$ cat src/rtl/uart_cmd_decoder.sv
// uart_cmd_decoder
//   Framed LED command decoder between uart_rx_path and uart_tx_path (clk_50m domain).
//   A frame is HDR_BYTE, CMD, ARG, SUM with SUM = CMD ^ ARG. Every complete frame is
//   answered with exactly one response byte: ACK_BYTE, NAK_BYTE or, for a read, {2'b00, led}.
//   Commands: 8'h01 toggle led[ARG] (ARG <= 5), 8'h02 write led <= ARG[5:0], 8'h03 read.
//
//   Optional build macro UART_CMD_TIMEOUT_EN: abandons a partial frame after TIMEOUT_CYC
//   idle cycles between bytes, counting it as an error and sending no response. Without
//   the macro the parser waits indefinitely between bytes.
//
// Ports
//   clk_50m        in   system clock, 50 MHz
//   reset          in   asynchronous, active-high reset
//   rx_data[7:0]   in   received byte, valid while rx_done is high
//   rx_done        in   byte strobe; only its rising edge is an event
//   tx_busy        in   transmitter is shifting a byte
//   tx_data[7:0]   out  response byte, held until the next frame is evaluated
//   tx_start       out  one-cycle transmit request, never issued while tx_busy is high
//   led[5:0]       out  LED register
//   frame_ok_cnt   out  accepted frames, wraps 255 -> 0
//   frame_err_cnt  out  rejected, dropped-byte or aborted frames, saturates at 255
module uart_cmd_decoder #(
  parameter logic [7:0]  HDR_BYTE    = 8'hA5,
  parameter logic [7:0]  ACK_BYTE    = 8'h5A,
  parameter logic [7:0]  NAK_BYTE    = 8'hEE,
  parameter int unsigned TIMEOUT_CYC = 2_500_000
) (
  input  logic       clk_50m,
  input  logic       reset,
  input  logic [7:0] rx_data,
  input  logic       rx_done,
  input  logic       tx_busy,
  output logic [7:0] tx_data,
  output logic       tx_start,
  output logic [5:0] led,
  output logic [7:0] frame_ok_cnt,
  output logic [7:0] frame_err_cnt
);

  localparam logic [7:0] CmdToggle = 8'h01;
  localparam logic [7:0] CmdWrite  = 8'h02;
  localparam logic [7:0] CmdRead   = 8'h03;

  localparam int unsigned    ToW   = (TIMEOUT_CYC > 1) ? $clog2(TIMEOUT_CYC) : 1;
  localparam logic [ToW-1:0] ToMax = ToW'(TIMEOUT_CYC - 1);

  typedef enum logic [2:0] {StHdr, StCmd, StArg, StSum, StExec, StResp} state_e;

  state_e     state_q;
  logic       rx_done_q;
  logic       rx_ev;
  logic [7:0] cmd_q, arg_q, sum_q;
  logic       timeout;

  assign rx_ev = rx_done & ~rx_done_q;

  // Frame evaluation; only consumed while in StExec.
  logic       exec_ack;
  logic [7:0] exec_resp;
  logic [5:0] exec_led;

  always_comb begin
    exec_ack  = 1'b0;
    exec_resp = NAK_BYTE;
    exec_led  = led;
    if (sum_q == (cmd_q ^ arg_q)) begin
      case (cmd_q)
        CmdToggle: begin
          if (arg_q <= 8'd5) begin
            exec_led  = led ^ (6'd1 << arg_q[2:0]);
            exec_resp = ACK_BYTE;
            exec_ack  = 1'b1;
          end
        end
        CmdWrite: begin
          exec_led  = arg_q[5:0];
          exec_resp = ACK_BYTE;
          exec_ack  = 1'b1;
        end
        CmdRead: begin
          exec_resp = {2'b00, led};
          exec_ack  = 1'b1;
        end
        default: ;
      endcase
    end
  end

  // Error increments can coincide (NAK plus a byte dropped in the same cycle), so sum
  // them before saturating.
  logic [1:0] err_inc;
  logic [8:0] err_sum;
  logic [7:0] err_next;

  always_comb begin
    err_inc = 2'd0;
    if (rx_ev && (state_q == StExec || state_q == StResp)) err_inc = err_inc + 2'd1;
    if (state_q == StExec && !exec_ack)                     err_inc = err_inc + 2'd1;
    if (timeout)                                            err_inc = err_inc + 2'd1;
    err_sum  = {1'b0, frame_err_cnt} + {7'd0, err_inc};
    err_next = err_sum[8] ? 8'hFF : err_sum[7:0];
  end

`ifdef UART_CMD_TIMEOUT_EN
  logic [ToW-1:0] to_cnt_q;
  logic           in_body;

  assign in_body = (state_q == StCmd) || (state_q == StArg) || (state_q == StSum);
  // A byte arriving in the expiry cycle keeps the frame alive.
  assign timeout = in_body && !rx_ev && (to_cnt_q == ToMax);

  always_ff @(posedge clk_50m or posedge reset) begin
    if (reset) begin
      to_cnt_q <= '0;
    end else if (rx_ev || !in_body || timeout) begin
      to_cnt_q <= '0;
    end else begin
      to_cnt_q <= to_cnt_q + ToW'(1);
    end
  end
`else
  logic unused_to_cfg;

  assign timeout       = 1'b0;
  // Timeout sizing is only meaningful when the feature is built in.
  assign unused_to_cfg = ^ToMax;
`endif

  always_ff @(posedge clk_50m or posedge reset) begin
    if (reset) begin
      state_q       <= StHdr;
      rx_done_q     <= 1'b0;
      cmd_q         <= 8'h00;
      arg_q         <= 8'h00;
      sum_q         <= 8'h00;
      led           <= 6'h00;
      tx_data       <= 8'h00;
      tx_start      <= 1'b0;
      frame_ok_cnt  <= 8'h00;
      frame_err_cnt <= 8'h00;
    end else begin
      rx_done_q     <= rx_done;
      tx_start      <= 1'b0;
      frame_err_cnt <= err_next;
      case (state_q)
        StHdr: begin
          if (rx_ev && rx_data == HDR_BYTE) state_q <= StCmd;
        end
        StCmd: begin
          if (rx_ev) begin
            cmd_q   <= rx_data;
            state_q <= StArg;
          end else if (timeout) begin
            state_q <= StHdr;
          end
        end
        StArg: begin
          if (rx_ev) begin
            arg_q   <= rx_data;
            state_q <= StSum;
          end else if (timeout) begin
            state_q <= StHdr;
          end
        end
        StSum: begin
          if (rx_ev) begin
            sum_q   <= rx_data;
            state_q <= StExec;
          end else if (timeout) begin
            state_q <= StHdr;
          end
        end
        StExec: begin
          led     <= exec_led;
          tx_data <= exec_resp;
          if (exec_ack) frame_ok_cnt <= frame_ok_cnt + 8'd1;
          state_q <= StResp;
        end
        StResp: begin
          if (!tx_busy) begin
            tx_start <= 1'b1;
            state_q  <= StHdr;
          end
        end
        default: state_q <= StHdr;
      endcase
    end
  end

endmodule

$ cat config.mk
export PLATFORM = ihp-sg13g2
export DESIGN_NAME = uart_cmd_decoder
export DESIGN_NICKNAME = d
export VERILOG_FILES = /design/src/rtl/uart_cmd_decoder.sv
export SDC_FILE = /design/constraint.sdc
export NUM_CORES = 1
export LEC_CHECK = 0
export BUFFER_PORTS_ARGS = -buffer_cell sg13g2_buf_2
export CORE_UTILIZATION = 62
export DETAILED_ROUTE_END_ITERATION = 6
export GPL_TIMING_DRIVEN = 0
export PLACE_DENSITY = 0.87
export SLEW_MARGIN = 20
export SYNTH_ARGS = -nofsm -noshare
export SYNTH_HDL_FRONTEND = slang
export SYNTH_SLANG_ARGS = --single-unit
$ cat constraint.sdc
create_clock -name clk_50m -period 2.37 [get_ports clk_50m]
set_input_delay 0 -clock clk_50m [delete_from_list [all_inputs] [get_ports clk_50m]]
set_output_delay 0 -clock clk_50m [all_outputs]
set_load 0.01 [all_outputs]
* After elaboration in Yosys (flattened, before gate mapping)
Cells that the tools add are included.
Cells by class: shift-type cells 1, add/subtract/negate cells 3, muxes and demuxes 19, reduce and logical (&&, ||, !) cells 14, bitwise gates (word level) 4, equality and inequality tests 16, magnitude comparators 1
Operators with widths (count):
- 8-bit two-way mux | 3
- 8-bit one-hot mux with 3 select lines | 1
- 3-bit one-hot mux with 6 select lines | 1
- 8-bit by 2-bit == test with 1-bit output (second input constant) | 2
- 3-bit two-way mux | 5
- 2-bit inequality test (second input constant) | 6
- 6-bit one-hot mux with 2 select lines | 1
- 8-bit by 2-bit adder with 9-bit output | 1
- 8-bit by 1-bit adder with 8-bit output (second input constant) | 1
- 8-bit by 1-bit == test with 1-bit output (second input constant) | 1
- 8-bit == test | 1
- 8-bit == test (second input constant) | 1
- 8-bit by 3-bit <= comparator with 1-bit output (second input constant) | 1
- 2-bit AND reduction | 4
- 8-bit XOR | 1
- 3-bit by 2-bit == test with 1-bit output (second input constant) | 2
- 3-bit == test (second input constant) | 2
- 6-bit two-way mux | 1
- 1-bit by 3-bit left shift with 6-bit output (first input constant) | 1
- 6-bit XOR | 1
- 1-bit two-way mux | 5
- 5-bit AND reduction | 1
- 4-bit AND reduction | 1
- 3-bit by 1-bit == test with 1-bit output (second input constant) | 1
- 11 further kinds | 13
Storage, ports and cells: output and inout bits 31, logic and storage cells 68, flip-flop bits (word level) 59

* Logic depth before layout (Yosys ltp)
Gate-level depths: netlist of the first run.
depth in word-level cells 9, mapped depth 9, gate-level depth less buffers 7

* Worst setup path before layout of the first run
OpenSTA, ideal clock, no wires.
kind register -> register, from register arg_q[1], to register frame_ok_cnt[2], stages on the path, launching flop included 10, setup slack 1079 ps, clock period less this slack 1291 ps, library setup time 124 ps, path buffers 2, arrival time 1167 ps, path through dfrbpq_1 buf_8 xnor2_1 xnor2_1 nor4_2 nand2_1 nor3_2 buf_8 nand3_1 xnor2_1
Between the ends: longest elaborated chain between the ends 5
RTL lines:
- start: declaration | line 52 | logic [7:0] cmd_q, arg_q, sum_q;
- start signal: assignment | line 159 | arg_q <= rx_data;
- 8-bit by 3-bit <= comparator with 1-bit output | line 69 | if (arg_q <= 8'd5) begin
- 1-bit two-way mux | line 69
- 1-bit one-hot mux with 2 select lines | line 67 | case (cmd_q)
- 1-bit two-way mux * | line 66 | if (sum_q == (cmd_q ^ arg_q)) begin
- 2-bit AND reduction (no line) *
- end signal: assignment | line 176 | if (exec_ack) frame_ok_cnt <= frame_ok_cnt + 8'd1;
- end: declaration | line 36 | output logic [7:0] frame_ok_cnt,
Every way passes the cells marked *; elsewhere a longest branch is shown, timed or not. A chain may end at the register's enable or synchronous reset.

* Worst setup path after layout of the first run
from register cmd_q[1], to register frame_ok_cnt[2]
Between the ends: longest elaborated chain between the ends 5
RTL lines:
- start: declaration | line 52
- start signal: assignment | line 151 | cmd_q <= rx_data;
- 8-bit by 2-bit == test with 1-bit output | line 67
- 2-bit OR reduction (no line)
- 1-bit one-hot mux with 2 select lines | line 67
- 1-bit two-way mux * | line 66
- 2-bit AND reduction (no line) *
Marked as above.

==> results of run 1 <==
[Yosys cell counts]
cell type / n
a21oi_1: 16
nor3_1: 2
nand4_1: 10
and2_1: 8
buf_1: 7
o21ai_1: 23
nor2_1: 9
nand3_1: 8
buf_4: 1
nand2_2: 1
inv_1: 26
nor3_2: 3
nor4_2: 5
nand2b_1: 6
or4_1: 3
xnor2_1: 23
dfrbpq_1: 59
buf_8: 4
and4_1: 3
a221oi_1: 3
mux2_1: 22
nor4_1: 6
nand2_1: 33
a22oi_1: 6
and3_1: 1
or2_1: 2
nor2b_1: 4
a21o_1: 3
xor2_1: 1
[per-layer routing]
metal	vias up	share of wire [%]	wire, µm	GRT usage (%)
Metal1	1263	-	-	-
Metal2	1169	56	5780	25.1
Metal3	80	40	4180	12.9
Metal4	0	3.8	397	0.316
Metal5	-	0	0	0
[path summary, 6_finish.rpt]
| check | start | slack (ns) | to | cells past startpoint |
|---|---|---|---|---|
| worst max-delay path | cmd_q[1] | 0.42 | frame_ok_cnt[2] | 11 |
| worst min-delay path | rx_done | 0.15 | rx_done_q | 2 |
| worst max register to register | cmd_q[1] | 0.42 | frame_ok_cnt[2] | 11 |
| worst min register to register | frame_ok_cnt[7] | 0.28 | frame_ok_cnt[7] | 1 |
| max in group asynchronous | reset | 1.40 | frame_ok_cnt[5] | 6 |
| min in group asynchronous | reset | 0.39 | frame_ok_cnt[7] | 4 |
[worst max-delay path, stage by stage, from the launching register on]
cell and delay (ns):
dfrbpq_1 0.19, buf_8 0.08, buf_1 0.17, xnor2_1 0.14, xnor2_1 0.13, nor4_2 0.23
nand2_1 0.14, nor3_2 0.21, buf_8 0.13, buf_1 0.17, nand3_1 0.13, xnor2_1 0.11
[state kept, by name, indices dropped and copies added (netlist names)]
register,cells
state_q,3
frame_ok_cnt,8
led,6
tx_data,8
arg_q,8
rx_done_q,1
cmd_q,8
tx_start,1
sum_q,8
frame_err_cnt,8
[cell usage in the layout (no fill, tap or decap), types with 9 or more instances in the layout]
cell           instances
mux2_1                22
nand2_1               33
nand4_1               10
nor2_1                 9
inv_1                 31
a21oi_1               16
buf_8                 20
buf_2                 42
dfrbpq_1              59
buf_1                 27
dlygate4sd3_1         11
o21ai_1               23
xnor2_1               23
[kinds of logic after synthesis]
group,after synthesis,share of synthesized area [%]
multiplexers,22,7.31
XOR/XNOR,24,6.38
flip-flops,59,52.9
AND/OR/NAND/NOR,104,18.7
buffers and inverters,38,5.52
AO/OA/AOI/OAI,51,9.17
[stage by stage]
stage	instances	power, W	util (%)
after floorplan	298	0.00252	-
after global placement	340	0.00272	69.1
after detailed placement	360	0.00278	70.9
after CTS	392	0.00359	77.7
after global routing	393	0.00377	77.9
final	393	0.00360	77.9
[where the power goes]
part           internal (W)  total (W)  switching [W]
Sequential          0.00176    0.00195       0.000197
Clock              0.000514   0.000795       0.000281
Combinational      0.000422   0.000851       0.000430
Total               0.00269    0.00360       0.000908
[cell type report]
class / count / share of cell area, %
multi-input cells: 201 / 34.4
plain buffers: 12 / 2.42
inverters: 26 / 2.15
flip-flops and latches: 59 / 43.9
clock inverters: 5 / 0.413
repair buffers: 73 / 10.7
clock buffers: 17 / 5.95
==> Implementation_results.wiki, run 1 <==
{| class="wikitable"
! Metric !! Value
|-
| Run status || complete, but fails checks
|-
| Failing checks || max-fanout violations
|-
| Clock tree from TritonCTS || done
|-
| Number of gates resized after CTS || 0
|-
| Io pins || 43
|-
| Hold violation total from the final report || 0
|-
| Area added between synthesis and finish || 20.6%
|-
| Yosys reg bits || a little under 60
|-
| Clock buffer count from CTS || 17
|-
| Post-route clock skew || around 0.0034 ns
|-
| Fin crit share || about 80%
|-
| Setup TNS || 0 ns
|-
| Sequential cell area || ~2900 µm²
|-
| Leakage power total || around 170 nW
|-
| DRC violation count after routing || 0
|-
| Post-layout minimum cycle time || 1.95 ns
|-
| Setup repair after global routing missed its margin || false
|-
| Gr usage total || a little under a tenth
|-
| Count of endpoints failing setup in the final report || 0
|-
| Post-place setup slack || about 0.48 ns
|-
| Post-DR vias/cell || about 6.4
|-
| Peak supply drop || around 2.7 mV
|-
| Critical Path RT || between 2 and 3 ns
|-
| Mean Syn Cell Area || about 18 µm²
|-
| Number of antenna violations at the first check in global routing || 0
|-
| Maximum clock insertion buffer count || 2
|-
| Critical path type || reg -> reg
|-
| Maximum Capacitance Violations || 0
|-
| Placed instance area || ~6000 µm²
|-
| Clock latency at the later pin of the worst-skew pair || around 0.33 ns
|-
| Count of warnings emitted by yosys || 1
|-
| Fraction of synthesized cell area taken by the top area cell type || 52.9%
|-
| Post-CTS setup buffers || 0
|-
| Number of nets with antenna violations after routing || 0
|-
| Worst hold path type || in -> reg
|-
| Timing-limited maximum frequency || between 500 and 600 MHz
|-
| Count of cell types in the netlist || 29
|-
| Core region area || roughly 8400 µm²
|-
| Tightest hold margin || approximately 0.15 ns
|-
| Type of element launching the critical path || register
|-
| Maximum fanout along the worst path || 8
|-
| Type of destination of the critical path || register
|-
| Worst-case headroom to the max-slew limit || between 70% and 80%
|-
| Final critical-path setup slack || ~0.42 ns
|-
| Syn nets || 310
|-
| Well Taps || 0
|-
| Level count of the clock H-tree || 4
|-
| First DRT Iteration DRCs || 211
|-
| Slew @ Worst Pin || roughly 0.56 ns
|-
| Footprint of the multi-input gates || 2270 µm²
|-
| Finished Cell Area || 6580 µm²
|-
| Cts-stage hold buffer count || 10
|-
| Register area share after synthesis || between 50% and 60%
|-
| Remaining global-route overflow || 0
|-
| Cell types occupying the most area after synthesis || dfrbpq_1 53%, mux2_1 7.3%, xnor2_1 6.1%
|-
| Routability Congestion || 0.471
|-
| Largest area contributor in the netlist || dfrbpq_1
|-
| Via count of the first global-routing pass || 2580
|-
| N_diodes || 0
|-
| Wire length per cell after detailed routing || ~26 µm
|-
| Port Buffers || 42
|-
| Net count reported at finish || roughly 400
|-
| Power density normalized to cell area || ~550 nW/µm²
|-
| Number of standard cells after synthesis || between 200 and 300
|-
| Via Count || ~2500
|-
| Area of the mapped netlist || around 5500 µm²
|-
| Number of filler instances in the final layout || between 300 and 400
|-
| Die X-Extent || 129 µm
|-
| Die Area || about 17000 µm²
|-
| Worst endpoint data arrival time || 2.16 ns
|-
| Clock edge transition at the registers on the reported setup and hold paths || about 0.03 ns
|-
| Number of search-and-repair iterations in the first detailed-routing pass || 4
|-
| Max-fanout violation count || 1
|-
| Maximum number of pins on one net before global-route repair || 17
|-
| Cell chosen for the clock root || buf_4
|-
| Clock net sink count || 59
|-
| Total half-perimeter wirelength after legalization and detailed placement || around 7500 µm
|-
| Wire length after detailed routing || a little over 10000 µm
|-
| Max-slew violation total from the final report || 0
|-
| Global-route wire length before repair || ~17000 µm
|-
| Die outline height || between 100 and 150 µm
|-
| Std cell rows || 24
|-
| Layout cell share with drive strength beyond 1 || between 15 and 20%
|-
| Starting density of the core || 64.6%
|}
No activity file was read; power rests on OpenSTA's default activity.
==> run 2, diff against run 1 <==
- CORE_UTILIZATION: 62 -> 52
- PLACE_DENSITY: 0.87 -> 0.78
- clock period: 2.37 -> 1.6 ns (I/O delays scaled with it)
==> Implementation_results.wiki, run 2 (synthesized netlist as in run 1, its figures left out) <==
{| class="wikitable"
! Metric !! Value
|-
| Run status || complete, but fails checks
|-
| Failing checks || max-fanout violations
|-
| Post-Place Cells || 360
|-
| Critical path type || reg -> reg
|-
| Routability Congestion || 0.483
|-
| DRC violation count after routing || 0
|-
| Post-route clock skew || approximately 0.0046 ns
|-
| Type of destination of the critical path || register
|-
| Die outline height || between 100 and 150 µm
|-
| Highest cell delay on the worst timing path || 0.20 ns
|-
| Hold Path Cell Cnt || 2
|-
| Maximum Capacitance Violations || 0
|-
| Via Count || ~2500
|-
| Hold violation total from the final report || 0
|-
| Remaining global-route overflow || 0
|-
| Clock buffer count from CTS || 17
|-
| Placed instance area || around 6000 µm²
|-
| Cell chosen for the clock root || buf_4
|-
| First DRT Iteration DRCs || between 150 and 200
|-
| Clock net sink count || about 60
|-
| Kind of cell adding the most delay to the critical path || simple AND/OR/NAND/NOR gates
|-
| Slew @ Worst Pin || 0.575 ns
|-
| Clock edge transition at the registers on the reported setup and hold paths || roughly 0.03 ns
|-
| Maximum fanout along the worst path || 8
|-
| Std cell rows || 26
|-
| Clock tree from TritonCTS || done
|-
| Clock latency at the later pin of the worst-skew pair || approximately 0.33 ns
|-
| Io pins || 43
|-
| Die X-Extent || around 140 µm
|-
| Chain of cells forming the critical path || buf_8 -> buf_16 -> xnor2_1 -> xnor2_1 -> nor4_2 -> a221oi_1 -> a221oi_1 -> buf_4 -> nor4_2 -> or4_1
|-
| Post-DR vias/cell || between 6 and 7
|-
| Number of nets with antenna violations after routing || 0
|-
| Die Area || 18900 µm²
|-
| Final std cells w/o fill || 402
|-
| Worst hold path type || in -> reg
|-
| Starting density of the core || between 50% and 60%
|-
| Number of antenna violations at the first check in global routing || 0
|-
| Leakage power total || roughly 250 nW
|-
| Most common library cell in the layout ignoring fill and taps || dfrbpq_1
|-
| Commonest cells after routing, fill and taps aside || 57 x dfrbpq_1, 44 x buf_2, 31 x nand2_1, 30 x inv_1, 30 x buf_1
|-
| Finished Cell Area || between 6000 and 7000 µm²
|-
| Wire length per cell after detailed routing || around 26 µm
|-
| Type of element launching the critical path || register
|-
| Worst path depth || 10
|-
| Port Buffers || 42
|-
| Power density normalized to cell area || slightly above 800 nW/µm²
|-
| Post-layout minimum cycle time || 1.53 ns
|-
| Global-route wire length before repair || roughly 16000 µm
|-
| Depth of the worst register-to-register path || 10
|-
| Maximum number of pins on one net before global-route repair || 17
|-
| N_diodes || 0
|-
| Timing-limited maximum frequency || 654 MHz
|-
| Worst endpoint data arrival time || between 1.5 and 2 ns
|-
| Peak supply drop || around 6.7 mV
|-
| Buffers and inverters on the worst path || 3
|-
| Well Taps || 0
|-
| Level count of the clock H-tree || 4
|-
| Gr usage total || 7.79%
|-
| Setup repair after global routing missed its margin || true
|-
| Total half-perimeter wirelength after legalization and detailed placement || between 7000 and 8000 µm
|-
| Area added between synthesis and finish || 24.2%
|-
| Layout cell share with drive strength beyond 1 || roughly a fifth
|-
| Number of search-and-repair iterations in the first detailed-routing pass || 5
|-
| Fin crit share || about 96%
|-
| Core region area || 10000 µm²
|-
| Max-slew violation total from the final report || 0
|-
| Max-fanout violation count || 1
|-
| Standard cell with the maximum stage delay on the critical path || nor4_2
|-
| Wire length after detailed routing || roughly 10000 µm
|-
| Net count reported at finish || a little over 400
|-
| Count of endpoints failing setup in the final report || 0
|-
| Critical Path RT || ~1.8 ns
|-
| Worst-case headroom to the max-slew limit || between 70% and 80%
|-
| Via count of the first global-routing pass || 2509
|-
| Maximum clock insertion buffer count || 2
|}
-- run 2: path summary, 6_finish.rpt --
path	start	end	slack [ns]
max in group asynchronous	reset	tx_data[6]	0.63
min	rx_done	rx_done_q	0.14
min reg2reg	frame_ok_cnt[7]	frame_ok_cnt[7]	0.28
min in group asynchronous	reset	sum_q[7]	0.38
max	cmd_q[1]	frame_err_cnt[0]	0.07
max reg2reg	cmd_q[1]	frame_err_cnt[0]	0.07
-- run 2: per-layer routing --
metal   track usage, %  wire [µm]  vias to the layer above
Metal1               -          -                     1288
Metal2            20.4       5540                     1166
Metal5               0         46                        -
Metal4           0.244        350                        2
Metal3            11.7       4410                       86
-- run 2: layout make-up --
cell class | instances | area [µm²]
Inverter | 26 | 143
Buffer | 12 | 160
Multi-Input combinational cell | 201 | 2280
Timing Repair Buffer | 82 | 884
Clock buffer | 17 | 392
Clock inverter | 5 | 27.2
Fill cell | 461 | 3220
Sequential cell | 59 | 2890
-- run 2: per-stage QoR --
| step | total power [W] | setup WS (ns) | hold slack, ns | utilization [%] | setup TNS [ns] |
|---|---|---|---|---|---|
| floorplan | 0.00373 | 0.309 | 0.0322 | - | 0 |
| global placement | 0.00404 | -0.0583 | 0.106 | 58.4 | -2.55 |
| detailed placement | 0.00410 | -0.213 | 0.108 | 59.9 | -1.32 |
| CTS | 0.00534 | 0.00851 | 0.00206 | 65.9 | 0 |
| finish | 0.00545 | 0.0710 | 0.141 | 67.8 | 0 |
| global route | 0.00572 | -0.0105 | 0.132 | 67.8 | -0.0268 |
-- run 2: timing repair --
action	in CTS	in global routing
hold endpoints to repair	29	1
pin swaps	2	13
endpoints found under the setup margin	16	18
resized for setup	6	17
setup buffers	2	8
hold buffers	10	1
cloned	0	0
-- run 2: report_power, final --
group | switching (W) | total (W) | internal, W
clock | 0.000429 | 0.00119 | 0.000762
sequential | 0.000279 | 0.00289 | 0.00261
combinational | 0.000642 | 0.00137 | 0.000730
total | 0.00135 | 0.00545 | 0.00410
-- run 2: worst reg2reg max path, delay by kind of cell (launching register included) --
kind,cells,stage delay [ns]
flip-flops,1,0.19
AO/OA/AOI/OAI,2,0.29
buffers and inverters,3,0.32
XOR/XNOR,2,0.22
AND/OR/NAND/NOR,3,0.39
==> run 3, diff against run 2 <==
- CORE_ASPECT_RATIO: not set -> 1.4
- clock period: 1.6 -> 1.4 ns (I/O delays scaled with it)
==> Implementation_results.wiki, run 3 (synthesized netlist as in run 1, its figures left out) <==
{| class="wikitable"
! Metric !! Value
|-
| Max-fanout violation count || 1
|-
| First DRT Iteration DRCs || 246
|-
| Launching point of the worst reg2reg path || cmd_q[6]
|-
| Via count of the first global-routing pass || 2586
|-
| Io pins || 43
|-
| Clock net sink count || 59
|-
| Register share of total power || roughly 53%
|-
| Commonest cells after routing, fill and taps aside || 48 x buf_2, 44 x dfrbpq_1, 41 x buf_1, 29 x inv_1, 28 x nand2_1
|-
| Maximum Capacitance Violations || 0
|-
| Wire length after detailed routing || 11400 µm
|-
| Power Internal || 0.00468 W
|-
| Core utilization of the finished layout || between 70% and 80%
|-
| Well Taps || 0
|-
| Maximum fanout along the worst path || 8
|-
| Logic pwr share || ~25%
|-
| Type of element launching the critical path || register
|-
| Net switching component of the power || 0.00162 W
|-
| Level count of the clock H-tree || 4
|-
| Clock buffer count from CTS || 17
|-
| Maximum clock insertion buffer count || 2
|-
| Critical path type || reg -> reg
|-
| Fin crit share || 109%
|-
| Final critical-path setup slack || -0.125 ns
|-
| Total half-perimeter wirelength after legalization and detailed placement || between 7000 and 8000 µm
|-
| Die Area || 19000 µm²
|-
| Routability Congestion || 0.467
|-
| N_diodes || 0
|-
| DRC violation count after routing || 0
|-
| Die outline height || 156 µm
|-
| Peak supply drop || around 5.4 mV
|-
| Slew @ Worst Pin || ~0.24 ns
|-
| Clock latency at the later pin of the worst-skew pair || 0.33 ns
|-
| Cell chosen for the clock root || buf_4
|-
| Hold violation total from the final report || 0
|-
| Clock share of power || between 20% and 30%
|-
| Metal3 WL post-DR || approximately 4200 µm
|-
| Critical Path RT || between 1.5 and 2 ns
|-
| Type of destination of the critical path || register
|-
| Core region area || between 10000 and 15000 µm²
|-
| Wire length per cell after detailed routing || 27.0 µm
|-
| Depth of the worst register-to-register path || 10
|-
| Starting density of the core || a little over half
|-
| Power density normalized to cell area || 887 nW/µm²
|-
| Max-slew violation total from the final report || 0
|-
| Leakage power total || approximately 250 nW
|-
| Sw Share || about a quarter
|-
| Timing-limited maximum frequency || around 660 MHz
|-
| Count of endpoints failing setup in the final report || 13
|-
| Number of nets with antenna violations after routing || 0
|-
| Metal2 routed wirelength after detailed routing || roughly 6300 µm
|-
| Worst endpoint data arrival time || roughly 1.7 ns
|-
| Worst-case headroom to the max-slew limit || about nine tenths
|-
| Number of filler instances in the final layout || 432
|-
| Routed wl Metal4 || approximately 900 µm
|-
| Remaining global-route overflow || 0
|-
| Placed instance area || 5980 µm²
|-
| Setup repair after global routing missed its margin || true
|-
| Clock tree from TritonCTS || done
|-
| Area added between synthesis and finish || 30.0%
|-
| Gr usage total || slightly above 8%
|-
| Register-to-register setup slack || -0.12 ns
|-
| Number of antenna violations at the first check in global routing || 0
|-
| Most common library cell in the layout ignoring fill and taps || buf_2
|-
| Reg2Reg Capture Point || frame_err_cnt[0]
|-
| Via Count || 2685
|-
| Run status || complete, but fails checks
|-
| Std cell rows || 31
|-
| Post-DR vias/cell || about 6.4
|-
| Finished Cell Area || 7100 µm²
|-
| Number of search-and-repair iterations in the first detailed-routing pass || 4
|-
| Post-route clock skew || slightly below 0.004 ns
|-
| Post-layout minimum cycle time || approximately 1.5 ns
|-
| Worst hold path type || in -> async
|-
| Clock edge transition at the registers on the reported setup and hold paths || 0.03 ns
|-
| Layout cell share with drive strength beyond 1 || a little under 30%
|-
| Global-route wire length before repair || between 15000 and 20000 µm
|-
| Maximum number of pins on one net before global-route repair || 17
|-
| Die X-Extent || roughly 120 µm
|-
| Tightest hold margin || roughly 0.046 ns
|-
| Failing checks || max-fanout violations, negative setup slack
|-
| Net count reported at finish || 431
|-
| Port Buffers || 42
|}
==> run 3: changes by cell type in the layout (fill, tap and decap cells not counted), moves of 2 or more <==
cell      change
a21oi_1       -6
a21oi_2       +6
buf_1        +11
buf_2         +4
buf_4         +2
buf_8         +4
dfrbpq_1     -13
dfrbpq_2     +13
nand2_1       -3
nand2_2       +3
nor4_1        -2
nor4_2        +2
==> run 3: worst max path at each step <==
stage              from                to  slack, ns
4_1_cts        arg_q[1]   frame_ok_cnt[2]       -0.1
3_5_place_dp   cmd_q[1]   frame_ok_cnt[2]      -0.49
2_1_floorplan  arg_q[1]   frame_ok_cnt[2]       0.11
5_1_grt        cmd_q[1]  frame_err_cnt[0]      -0.20
3_3_place_gp      reset          cmd_q[7]      -0.26
6_report       cmd_q[6]  frame_err_cnt[0]      -0.12
==> run 3: layout make-up <==
class | instances | area, µm² | area share (%)
Inverter | 26 | 145 | 2.04
Clock buffer | 17 | 392 | 5.52
Sequential cell | 59 | 2920 | 41.1
Clock inverter | 5 | 27.2 | 0.383
Timing Repair Buffer | 106 | 1170 | 16.5
Multi-Input combinational cell | 201 | 2350 | 33.1
Buffer | 8 | 98.0 | 1.38
==> run 3: worst max-delay path: stages, from the launching register on <==
cell      delay, ns
dfrbpq_2       0.20
xnor2_1        0.11
xnor2_1        0.13
nor4_2         0.15
buf_2          0.13
buf_1          0.08
a221oi_1       0.07
a221oi_1       0.15
buf_4          0.17
nor4_2         0.05
or4_1          0.18
==> run 3: routing by layer <==
layer	GRT usage, %	vias to the layer above	share of wire [%]
Metal5	0	-	0.0088
Metal1	-	1331	-
Metal2	21.5	1231	55
Metal4	0.751	2	7.9
Metal3	11.0	121	37
==> run 3: per-stage QoR <==
step / worst slack, ns / cells / setup TNS, ns / total power (W)
after detailed placement: -0.491 / 359 / -9.75 / 0.00471
after floorplan: 0.109 / 298 / 0 / 0.00427
after global placement: -0.260 / 340 / -15.32 / 0.00461
final: -0.125 / 422 / -0.755 / 0.00630
after global routing: -0.200 / 422 / -2.47 / 0.00660
after CTS: -0.0995 / 397 / -0.802 / 0.00617
==> run 3: power by group through the flow <==
stage | registers (W) | logic, W | clock network, W
3_5_place_dp | 0.00332 | 0.00139 | 0
3_3_place_gp | 0.00330 | 0.00131 | 0
6_report | 0.00335 | 0.00158 | 0.00136
5_1_grt | 0.00340 | 0.00174 | 0.00146
4_1_cts | 0.00332 | 0.00146 | 0.00139
2_1_floorplan | 0.00326 | 0.00101 | 0
==> run 3: timing repair <==
| action | in CTS | in global routing |
|---|---|---|
| pin swaps | 13 | 25 |
| endpoints found under the hold margin | 29 | 0 |
| setup buffers | 10 | 29 |
| resized for setup | 29 | 46 |
| hold buffers | 10 | 0 |
| endpoints found under the setup margin | 48 | 43 |
| cloned | 0 | 0 |
